==> src/rtl/tdm_pkg.sv <==
`default_nettype none
// ============================================================================
// Module   : tdm_pkg
// Purpose  : Shared types and constants for the 1:4 TDM demultiplexer.
// Revision : 1.0 - initial release
// ============================================================================
package tdm_pkg;

    // Beats per frame
    localparam int SLOTS = 4;

    typedef logic [1:0] slot_t;

    // Frame-alignment FSM: IDLE until the first sync, RUN thereafter
    typedef enum logic [0:0] {
        IDLE = 1'b0,
        RUN  = 1'b1
    } state_t;

    localparam slot_t SLOT_I0 = 2'd0;
    localparam slot_t SLOT_I1 = 2'd1;
    localparam slot_t SLOT_I2 = 2'd2;
    localparam slot_t SLOT_I3 = 2'd3;

endpackage : tdm_pkg
`default_nettype wire

==> src/rtl/tdm_slot_cnt.sv <==
`default_nettype none
// ============================================================================
// Module   : tdm_slot_cnt
// Purpose  : 2-bit wrapping slot counter. 'restart' means the current beat is
//            slot 0 of a new frame, so the next expected slot is 1.
// Revision : 1.0 - initial release
// ============================================================================
module tdm_slot_cnt
    import tdm_pkg::*;
(
    input  logic  clk,
    input  logic  rst_n,
    input  logic  adv,
    input  logic  restart,
    output slot_t slot,
    output logic  last
);

    slot_t slot_q;
    slot_t slot_d;

    // Next slot: restart wins over a plain advance; natural 2-bit wrap 3->0
    always_comb begin
        slot_d = slot_q;
        if (restart) begin
            slot_d = SLOT_I1;
        end else if (adv) begin
            slot_d = slot_q + 2'd1;
        end
    end

    // Slot register
    always_ff @(posedge clk or negedge rst_n) begin
        if (!rst_n) begin
            slot_q <= SLOT_I0;
        end else begin
            slot_q <= slot_d;
        end
    end

    assign slot = slot_q;
    assign last = (slot_q == SLOT_I3);

endmodule : tdm_slot_cnt
`default_nettype wire

==> src/rtl/tdm_demux_1to4.sv <==
`default_nettype none
// ============================================================================
// Module   : tdm_demux_1to4
// Purpose  : Demultiplexes a 4-beat TDM frame stream onto four parallel
//            channels. Slots 0..2 are staged in shadow registers; the slot-3
//            beat goes straight to the output bank so all four channels
//            update together, one cycle after the last beat.
// Revision : 1.0 - initial release
// ============================================================================
module tdm_demux_1to4
    import tdm_pkg::*;
#(
    parameter int W = 1
) (
    input  logic         clk,
    input  logic         rst_n,
    input  logic [W-1:0] D,
    input  logic         in_valid,
    input  logic         sync,
    output logic [W-1:0] Y0,
    output logic [W-1:0] Y1,
    output logic [W-1:0] Y2,
    output logic [W-1:0] Y3,
    output logic         out_valid,
    output logic [1:0]   S,
    output logic         err
);

    state_t       state_q, state_d;
    logic [W-1:0] shadow_q [SLOTS-1];
    logic [W-1:0] shadow_d [SLOTS-1];
    logic [W-1:0] y_q      [SLOTS];
    logic [W-1:0] y_d      [SLOTS];
    logic         out_valid_q, out_valid_d;
    logic         err_q, err_d;

    logic         cnt_adv;
    logic         cnt_restart;
    slot_t        slot;
    logic         slot_last;

    tdm_slot_cnt u_slot_cnt (
        .clk     (clk),
        .rst_n   (rst_n),
        .adv     (cnt_adv),
        .restart (cnt_restart),
        .slot    (slot),
        .last    (slot_last)
    );

    // Frame FSM: decides what each valid beat does to shadow, outputs and counter
    always_comb begin
        state_d     = state_q;
        shadow_d    = shadow_q;
        y_d         = y_q;
        out_valid_d = 1'b0;
        err_d       = 1'b0;
        cnt_adv     = 1'b0;
        cnt_restart = 1'b0;

        case (state_q)
            IDLE: begin
                // Unsynchronised beats are dropped silently
                if (in_valid && sync) begin
                    shadow_d[0] = D;
                    cnt_restart = 1'b1;
                    state_d     = RUN;
                end
            end
            RUN: begin
                if (in_valid) begin
                    if (sync) begin
                        // Sync always realigns; mid-frame it discards the partial frame
                        shadow_d[0] = D;
                        cnt_restart = 1'b1;
                        err_d       = (slot != SLOT_I0);
                    end else begin
                        cnt_adv = 1'b1;
                        case (slot)
                            SLOT_I0: shadow_d[0] = D;
                            SLOT_I1: shadow_d[1] = D;
                            SLOT_I2: shadow_d[2] = D;
                            default: begin
                                // Completing beat bypasses the shadow
                                y_d[0]      = shadow_q[0];
                                y_d[1]      = shadow_q[1];
                                y_d[2]      = shadow_q[2];
                                y_d[3]      = D;
                                out_valid_d = 1'b1;
                            end
                        endcase
                    end
                end
            end
            default: state_d = IDLE;
        endcase
    end

    // State, shadow and output registers
    always_ff @(posedge clk or negedge rst_n) begin
        if (!rst_n) begin
            state_q     <= IDLE;
            out_valid_q <= 1'b0;
            err_q       <= 1'b0;
            for (int i = 0; i < SLOTS - 1; i++) begin
                shadow_q[i] <= '0;
            end
            for (int i = 0; i < SLOTS; i++) begin
                y_q[i] <= '0;
            end
        end else begin
            state_q     <= state_d;
            out_valid_q <= out_valid_d;
            err_q       <= err_d;
            shadow_q    <= shadow_d;
            y_q         <= y_d;
        end
    end

    assign Y0        = y_q[0];
    assign Y1        = y_q[1];
    assign Y2        = y_q[2];
    assign Y3        = y_q[3];
    assign out_valid = out_valid_q;
    assign err       = err_q;
    assign S         = slot;

endmodule : tdm_demux_1to4
`default_nettype wire
==> config.mk <==
export PLATFORM = ihp-sg13g2
export DESIGN_NAME = tdm_demux_1to4
export DESIGN_NICKNAME = d
export VERILOG_FILES = /design/src/rtl/tdm_pkg.sv /design/src/rtl/tdm_slot_cnt.sv /design/src/rtl/tdm_demux_1to4.sv
export SDC_FILE = /design/constraint.sdc
export NUM_CORES = 1
export LEC_CHECK = 0
export BUFFER_PORTS_ARGS = -buffer_cell sg13g2_buf_4
export CAP_MARGIN = 40
export CELL_PAD_IN_SITES_DETAIL_PLACEMENT = 0
export CELL_PAD_IN_SITES_GLOBAL_PLACEMENT = 2
export CORE_AREA = 25 25 88 91
export DETAILED_ROUTE_END_ITERATION = 16
export DIE_AREA = 0 0 113 116
export GPL_ROUTABILITY_DRIVEN = 1
export GPL_TIMING_DRIVEN = 1
export PLACE_DENSITY = 0.53
export RECOVER_POWER = 100
export SLEW_MARGIN = 20
export SYNTH_ARGS = -nofsm -noshare
export SYNTH_HDL_FRONTEND = slang
export SYNTH_SLANG_ARGS = --single-unit
==> constraint.sdc <==
create_clock -name clk -period 1 [get_ports clk]
set_input_delay 0.1 -clock clk [delete_from_list [all_inputs] [get_ports clk]]
set_output_delay 0.1 -clock clk [all_outputs]
set_load 0.01 [all_outputs]
==> summary.md, run 1 <==
| Metric | Value |
|---|---|
| Status | `finished clean` |
| R2r startpoint | `state_q` |
| Seq/Total Area, Yosys | `66.3%` |
| Non-Filler Cell Area, Final | `0.00107 mm²` |
| Syn Inst Count | `37` |
| CP arrival | `960 ps` |
| Worst IR Drop VDD | `2140 µV` |
| Post-CTS Setup Bufs | `0` |
| Total number of vias | `323` |
| FF-to-FF End | `Y1` |
| Final setup TNS | `0 ps` |
| Antenna Cells | `0` |
| Max-fanout violation count | `0` |
| Inserted Clock Buffers | `3` |
| Fraction of layout cells with a size suffix above 1 | `14.5%` |
| Via/cell ratio | `5.87` |
| Iteration-0 DRC Markers | `16` |
| HP Class | `in -> reg` |
| DPL Wire Length | `1250 µm` |
| R2r worst-path depth | `3` |
| Filler Cell Count | `between 200 and 300` |
| Static Leak | `around 190 nW` |
| DRC viols | `0` |
| Yosys top cell area share | `66.3%` |
| # clock sinks | `12` |
| RSZ-0062 raised after global routing | `no` |
| Largest net degree at the start of global routing | `9` |
| Final period util | `between 90% and 100%` |
| H-tree depth | `1` |
| Clock latency at the later pin of the worst-skew pair | `160 ps` |
| DRT Pass-1 Iters | `3` |
| Final min period | `903 ps` |
| Net count after synthesis | `42` |
| Nets | `62` |
| Root Buffer | `buf_2` |
| Synthesized cell area | `887 µm²` |
| Post-route setup slack | `97.3 ps` |
| CP Capture Type | `flip-flop` |
| R2R setup slack | `100 ps` |
| Area growth from synthesis to layout | `20.2%` |
| CTS tree | `built` |
| Post-route insts no fill | `55` |
| Max FO, Critical Path | `5` |
| Slew HR | `91.4%` |
| Final hold vios | `0` |
| Die height | `116 µm` |
| Syn Area/Cell | `approximately 24 µm²` |
| Power Density | `1210 mW/mm²` |
| Tap Count | `0` |
| Port-buffer cells | `12` |
| Number of global-route vias before repair | `385` |
| DRT antenna net count | `0` |
| Max-capacitance violation count | `0` |
| Fin Hold WS | `114 ps` |
| Worst Setup Start Kind | `flip-flop` |
| Critical path launch point | `state_q` |
| Ports | `13` |
| Worst clock skew | `1.12 ps` |
| Pre-CTS setup slack | `99.9 ps` |
| Crit Path Class | `reg -> reg` |
| Core Util, Final | `a little over a quarter` |
| # rows | `17` |
| Resized Gates After CTS | `0` |
| Hold EP | `err` |
| Worst-Margin Slew | `about 210 ps` |
| Hold Crit Depth | `2` |
| Clock Tree Buf Depth | `2` |
| First-pass GRT wire length | `2440 µm` |
| Inst Count DP | `52` |
| Largest area contributor in the netlist | `dfrbpq_1` |
| Power Total | `1.29 mW` |
| DP Area | `0.00108 mm²` |
| Global Route Usage Sum | `1.79%` |
| Worst EP required | `1050 ps` |
| Count of different cell masters after synthesis | `13` |
| Synth warnings | `1` |
| Die area | `0.0131 mm²` |
| Core area | `0.00401 mm²` |
| F_max | `1110 MHz` |
| Routed WL per cell | `27.2 µm` |
| Final GP Congestion | `0.496` |
| Synth area leaders | `dfrbpq_1 (66%), mux2_1 (14%), o21ai_1 (3.1%)` |
| Initial antenna violation count | `0` |
| Final Setup Violations | `0` |
| CTS clk-pin slew, worst paths | `60 ps` |
| Initial Util | `~22%` |
| Slew Viols, Final | `0` |
| #FFs+latches synth | `12` |
| Die W | `113 µm` |
| Hold_buf cts | `0` |
| GR Overflow Total | `0` |
| Final wirelength | `approximately 1500 µm` |
| Hold path start | `sync` |
registers in the layout, summed over array words and instances (netlist names):
signal,flops
Y0,1
Y1,1
Y2,1
Y3,1
err,1
out_valid,1
shadow_q,3
state_q,1
u_slot_cnt.slot,2
cell usage in the layout, fill, tap and decap left out:
| cell | count |
|---|---|
| dfrbpq_1 | 12 |
| buf_1 | 9 |
| mux2_1 | 7 |
| o21ai_1 | 3 |
| nand2_1 | 3 |
| buf_2 | 3 |
| buf_4 | 3 |
| dlygate4sd2_1 | 3 |
| inv_1 | 2 |
| or2_1 | 2 |
| nor3_1 | 2 |
| nand3b_1 | 1 |
| nor3_2 | 1 |
| and4_2 | 1 |
| a21o_1 | 1 |
| a21oi_1 | 1 |
| nand2b_1 | 1 |
power by group:
group / switching (mW) / internal [mW]
logic: 0.105 / 0.143
clock network: 0.0873 / 0.0599
registers: 0.0468 / 0.846
cells in the mapped netlist:
| cell type | n |
|---|---|
| dfrbpq_1 | 12 |
| mux2_1 | 7 |
| nand2_1 | 3 |
| o21ai_1 | 3 |
| inv_1 | 2 |
| nor3_1 | 2 |
| or2_1 | 2 |
| a21o_1 | 1 |
| a21oi_1 | 1 |
| and4_2 | 1 |
| nand2b_1 | 1 |
| nand3b_1 | 1 |
| nor3_2 | 1 |
routing by layer:
layer | share of wire [%] | vias to the layer above | wire [µm] | GRT usage (%)
Metal1 | - | 175 | - | -
Metal5 | 0 | - | 0 | 0
Metal2 | 44 | 148 | 656 | 3.41
Metal4 | 0 | 0 | 0 | 0
Metal3 | 56 | 0 | 841 | 3.70
area by class of cell:
class                   instances  area [µm²]  area share (%)
multi-input cells              23         288            27.0
clock buffers                   3        27.2            2.55
repair buffers                 15         152            14.3
flip-flops and latches         12         588            55.1
inverters                       2        10.9            1.02
worst max path at each step:
stage / endpoint / slack (ps) / cells after the start
floorplan: Y0 / 150 / 3
finish: Y1 / 100 / 3
CTS: Y0 / 90 / 3
detailed placement: Y0 / 100 / 4
global route: Y0 / 20 / 3
global placement: Y0 / 120 / 4
kinds of logic after synthesis:
logic type             synth area share [%]
and+or+nand+nor                        12.7
DFF                                    66.3
AOI/OAI and AO/OA                      5.52
buffers and inverters                  1.23
muxes                                  14.3
worst max-delay path, cell delays in order, from the launching register on:
cell and delay (ps):
dfrbpq_1 200, nand3b_1 180, nor3_2 210, mux2_1 200
(Power assumes the default switching activity.)
==> run 2, diff against run 1 <==
PLACE_DENSITY = 0.55   (was 0.53)
RECOVER_POWER = default   (was 100)
clock period = 0.8 ns   (was 1 ns; I/O delays follow)
==> summary.md, run 2 (synthesized netlist as in run 1, its figures left out) <==
| Metric | Value |
|---|---|
| Slew HR | `approximately 95%` |
| CP arrival | `870 ps` |
| Worst Setup Start Kind | `flip-flop` |
| WL Metal3 | `656 µm` |
| Worst EP required | `between 800 and 900 ps` |
| Sequential cell area | `590 µm²` |
| First-pass GRT wire length | `2320 µm` |
| # clock sinks | `12` |
| Final period util | `102%` |
| Core area | `0.00401 mm²` |
| Final min period | `approximately 800 ps` |
| Final wirelength | `between 1500 and 2000 µm` |
| Die height | `roughly 120 µm` |
| DRT antenna net count | `0` |
| Fraction of layout cells with a size suffix above 1 | `a little over a third` |
| Final GP Congestion | `0.473` |
| Commonest non-fill, non-tap cell in the layout | `buf_4` |
| Routed WL per cell | `24.3 µm` |
| F_max | `1220 MHz` |
| Slew Viols, Final | `0` |
| CTS tree | `built` |
| Clock latency at the later pin of the worst-skew pair | `170 ps` |
| Post-route insts no fill | `64` |
| Worst-Margin Slew | `136 ps` |
| Inserted Clock Buffers | `3` |
| HP Class | `in -> async` |
| Max FO, Critical Path | `3` |
| Initial antenna violation count | `0` |
| Status | `finished, violations left` |
| Top reg by flops | `shadow_q` |
| # rows | `17` |
| Inst Count DP | `57` |
| Max-capacitance violation count | `0` |
| Critical path launch point | `state_q` |
| RSZ-0062 raised after global routing | `yes` |
| Via/cell ratio | `around 5.3` |
| Max-fanout violation count | `0` |
| Violated checks | `negative setup slack` |
| R2R setup slack | `-20 ps` |
| Tap Count | `0` |
| Nets | `70` |
| GR Overflow Total | `0` |
| Metal4 routed WL | `0 µm` |
| Post-route setup slack | `-17.6 ps` |
| Largest net degree at the start of global routing | `9` |
| Die area | `~0.013 mm²` |
| FF-to-FF End | `Y0` |
| DRT Pass-1 Iters | `4` |
| Area growth from synthesis to layout | `35.0%` |
| Antenna Cells | `0` |
| Worst clock skew | `3.06 ps` |
| Clock Tree Buf Depth | `2` |
| Multi-input gate area | `303 µm²` |
| Total number of vias | `337` |
| DPL Wire Length | `1280 µm` |
| Static Leak | `180 nW` |
| Hold_buf cts | `0` |
| Port-buffer cells | `12` |
| Commonest non-fill, non-tap cells in the layout | `buf_4 (12), dfrbpq_1 (11), buf_1 (9)` |
| R2r worst-path depth | `4` |
| Final Setup Violations | `7` |
| Filler Cell Count | `280` |
| Number of global-route vias before repair | `~380` |
| Global Route Usage Sum | `1.74%` |
| CTS clk-pin slew, worst paths | `around 70 ps` |
| Final hold vios | `0` |
| Worst IR Drop VDD | `5410 µV` |
| Critical Path Sink | `Y0` |
| H-tree depth | `1` |
| Ports | `13` |
| Power Density | `1440 mW/mm²` |
| Crit Path Class | `reg -> reg` |
| Initial Util | `between 20 and 25%` |
| Die W | `roughly 110 µm` |
| R2r startpoint | `state_q` |
| DRC viols | `0` |
| Root Buffer | `buf_2` |
| Iteration-0 DRC Markers | `13` |
| CP Capture Type | `flip-flop` |
| Fin Hold WS | `102 ps` |
| Wl on Metal2 | `approximately 900 µm` |
| Max reg flops | `3` |
==> run 2: changes by cell type in the layout (fill, tap and decap cells not counted) <==
cell	before	now
nor3_1	2	0
dlygate4sd2_1	3	0
buf_4	3	12
buf_2	3	6
dfrbpq_1	12	11
dfrbpq_2	0	1
nor3_2	1	3
==> run 2: repair_timing <==
action,in CTS,in global routing
resized for setup,1,1
pin swaps,1,0
gates cloned,0,0
setup endpoints to repair,7,8
setup buffers,2,1
==> run 2: report_power, final <==
part / internal [mW] / switching (mW)
Sequential: 1.06 / 0.0680
Clock: 0.0889 / 0.117
Combinational: 0.249 / 0.143
==> run 2: metal layers <==
metal	vias up	part of all wire, %	track usage (%)
Metal1	195	-	-
Metal5	-	0	0
Metal2	142	58	4.50
Metal3	0	42	2.63
Metal4	0	0	0
==> run 2: worst min-delay path by stage <==
| stage | slack [ps] | endpoint | startpoint | cells past startpoint |
|---|---|---|---|---|
| after global routing | 80 | Y1 | rst_n | 1 |
| after floorplan | 180 | Y0 | rst_n | 0 |
| after CTS | 100 | Y1 | rst_n | 1 |
| after global placement | 280 | Y1 | rst_n | 1 |
| final | 100 | Y1 | rst_n | 1 |
| after detailed placement | 280 | Y1 | rst_n | 1 |
==> run 2: final cells by class <==
type                       count  area share (%)
clock buffer                   4            2.88
inverter                       2           0.909
multi-input combinational     23            25.3
sequential                    12            49.2
timing repair buffer          23            21.7
==> run 2: metrics by stage <==
stage	instance area (µm²)	power [mW]	utilization, %	TNS (ps)	setup WS (ps)
after CTS	1180	1.75	29.5	-148	-27.3
after detailed placement	1120	1.54	28.0	-400	-84.2
final	1200	1.72	29.9	-86.0	-17.6
after floorplan	889	1.30	-	-199	-49.8
after global routing	1200	1.82	29.9	-531	-79.6
after global placement	1120	1.54	28.0	-230	-44.3
==> run 2: critical path, cell delays in order, from the launching register on <==
cell and delay, ps:
dfrbpq_2 200, nand3b_1 140, nor3_2 110, buf_2 110, mux2_1 150
==> run 3, diff against run 2 <==
SETUP_SLACK_MARGIN = 0.4   (was default)
==> summary.md, run 3 (synthesized netlist as in run 1, its figures left out) <==
| Metric | Value |
|---|---|
| Crit Path Class | `reg -> reg` |
| Slew Viols, Final | `0` |
| Max FO, Critical Path | `5` |
| Clock Tree Buf Depth | `2` |
| Core area | `0.00401 mm²` |
| Commonest non-fill, non-tap cells in the layout | `buf_1 (14), buf_8 (11), dfrbpq_2 (7), mux2_1 (7)` |
| First-pass GRT wire length | `2550 µm` |
| Slew HR | `a little over nine tenths` |
| Via/cell ratio | `4.99` |
| Final Setup Violations | `7` |
| Port-buffer cells | `12` |
| Max-capacitance violation count | `0` |
| Largest net degree at the start of global routing | `8` |
| Worst IR Drop VDD | `5010 µV` |
| Final GP Congestion | `0.476` |
| Violated checks | `negative setup slack` |
| Sequential cell area | `601 µm²` |
| Post-route insts no fill | `72` |
| Iteration-0 DRC Markers | `4` |
| Static Leak | `173 nW` |
| R2r worst-path depth | `5` |
| DPL Wire Length | `1180 µm` |
| Max incr delay on CP | `200 ps` |
| H-tree depth | `1` |
| DRT Pass-1 Iters | `4` |
| F_max | `1170 MHz` |
| Number of global-route vias before repair | `386` |
| Power Total | `1.97 mW` |
| Clock latency at the later pin of the worst-skew pair | `170 ps` |
| Worst-Margin Slew | `100 ps` |
| CTS tree | `built` |
| DRT antenna net count | `0` |
| WP buf/inv | `2` |
| Final setup TNS | `-334 ps` |
| Max reg flops | `3` |
| Core Util, Final | `34.8%` |
| Slowest cell on crit path | `dfrbpq_2` |
| DRC viols | `0` |
| Inserted Clock Buffers | `3` |
| Crit path depth | `5` |
| Final min period | `between 800 and 900 ps` |
| Ports | `13` |
| Top reg by flops | `shadow_q` |
| Area growth from synthesis to layout | `57.1%` |
| Total number of vias | `359` |
| CP Capture Type | `flip-flop` |
| Post-route setup slack | `-57.4 ps` |
| Fraction of layout cells with a size suffix above 1 | `44.4%` |
| Root Buffer | `buf_2` |
| Worst EP required | `860 ps` |
| Die height | `116 µm` |
| Inst Count DP | `56` |
| Initial Util | `22.1%` |
| Global Route Usage Sum | `under 10%` |
| Max-fanout violation count | `0` |
| # clock sinks | `12` |
| Multi-input gate area | `~300 µm²` |
| # rows | `17` |
| Routed WL per cell | `approximately 23 µm` |
| Filler Cell Count | `267` |
| Nets | `a little under 80` |
| RSZ-0062 raised after global routing | `yes` |
| Initial antenna violation count | `0` |
| Final period util | `107%` |
| GR Overflow Total | `0` |
| Worst Setup Start Kind | `flip-flop` |
| Hold_buf cts | `0` |
| Die area | `0.0131 mm²` |
| Die W | `113 µm` |
| Worst clock skew | `4.67 ps` |
| Final hold vios | `0` |
| Fin Hold WS | `around 110 ps` |
| Status | `finished, violations left` |
| Antenna Cells | `0` |
| CP delay by family, top | `buffers and inverters` |
| Commonest non-fill, non-tap cell in the layout | `buf_1` |
| CTS clk-pin slew, worst paths | `70 ps` |
| HP Class | `in -> async` |
| CP cell instances | `nand3b_1 > buf_4 > nor3_2 > buf_8 > mux2_1` |
| Power Density | `about 1400 mW/mm²` |
| Tap Count | `0` |
| CP arrival | `roughly 910 ps` |
| Final wirelength | `~1700 µm` |
## run 3: path summary, 6_finish.rpt
kind                        startpoint          end  slack (ps)
max in group asynchronous        rst_n  shadow_q[2]         510
hold / removal                   rst_n  shadow_q[0]         110
setup / recovery               state_q           Y2         -60
hold reg to reg            shadow_q[2]  shadow_q[2]         330
setup reg to reg               state_q           Y2         -60
min in group clk                     D  shadow_q[1]         110
## run 3: power by group
group | switching [mW] | total (mW) | internal [mW]
sequential | 0.0881 | 1.17 | 1.08
combinational | 0.166 | 0.593 | 0.428
clock | 0.120 | 0.209 | 0.0890
## run 3: stage by stage
| stage | setup WS [ps] | area (µm²) |
|---|---|---|
| floorplan | -49.7 | 891 |
| global placement | -74.4 | 1120 |
| detailed placement | -110 | 1120 |
| CTS | -28.0 | 1360 |
| global route | -109 | 1390 |
| finish | -57.4 | 1390 |
## run 3: area by class of cell
| cell class | count | area share, % |
|---|---|---|
| multi-input cells | 23 | 21.7 |
| inverters | 2 | 0.781 |
| repair buffers | 31 | 31.9 |
| clock buffers | 4 | 2.47 |
| flip-flops and latches | 12 | 43.1 |
## run 3: timing repair
| item | 4_1_cts | 5_1_grt |
|---|---|---|
| setup buffers | 10 | 2 |
| resized for setup | 14 | 6 |
| endpoints found under the setup margin | 20 | 20 |
| pin swaps | 3 | 0 |
## run 3: routing by layer
layer	GRT usage [%]	routed length, µm
Metal2	4.57	953
Metal3	3.02	709
Metal4	0	0
Metal5	0	0
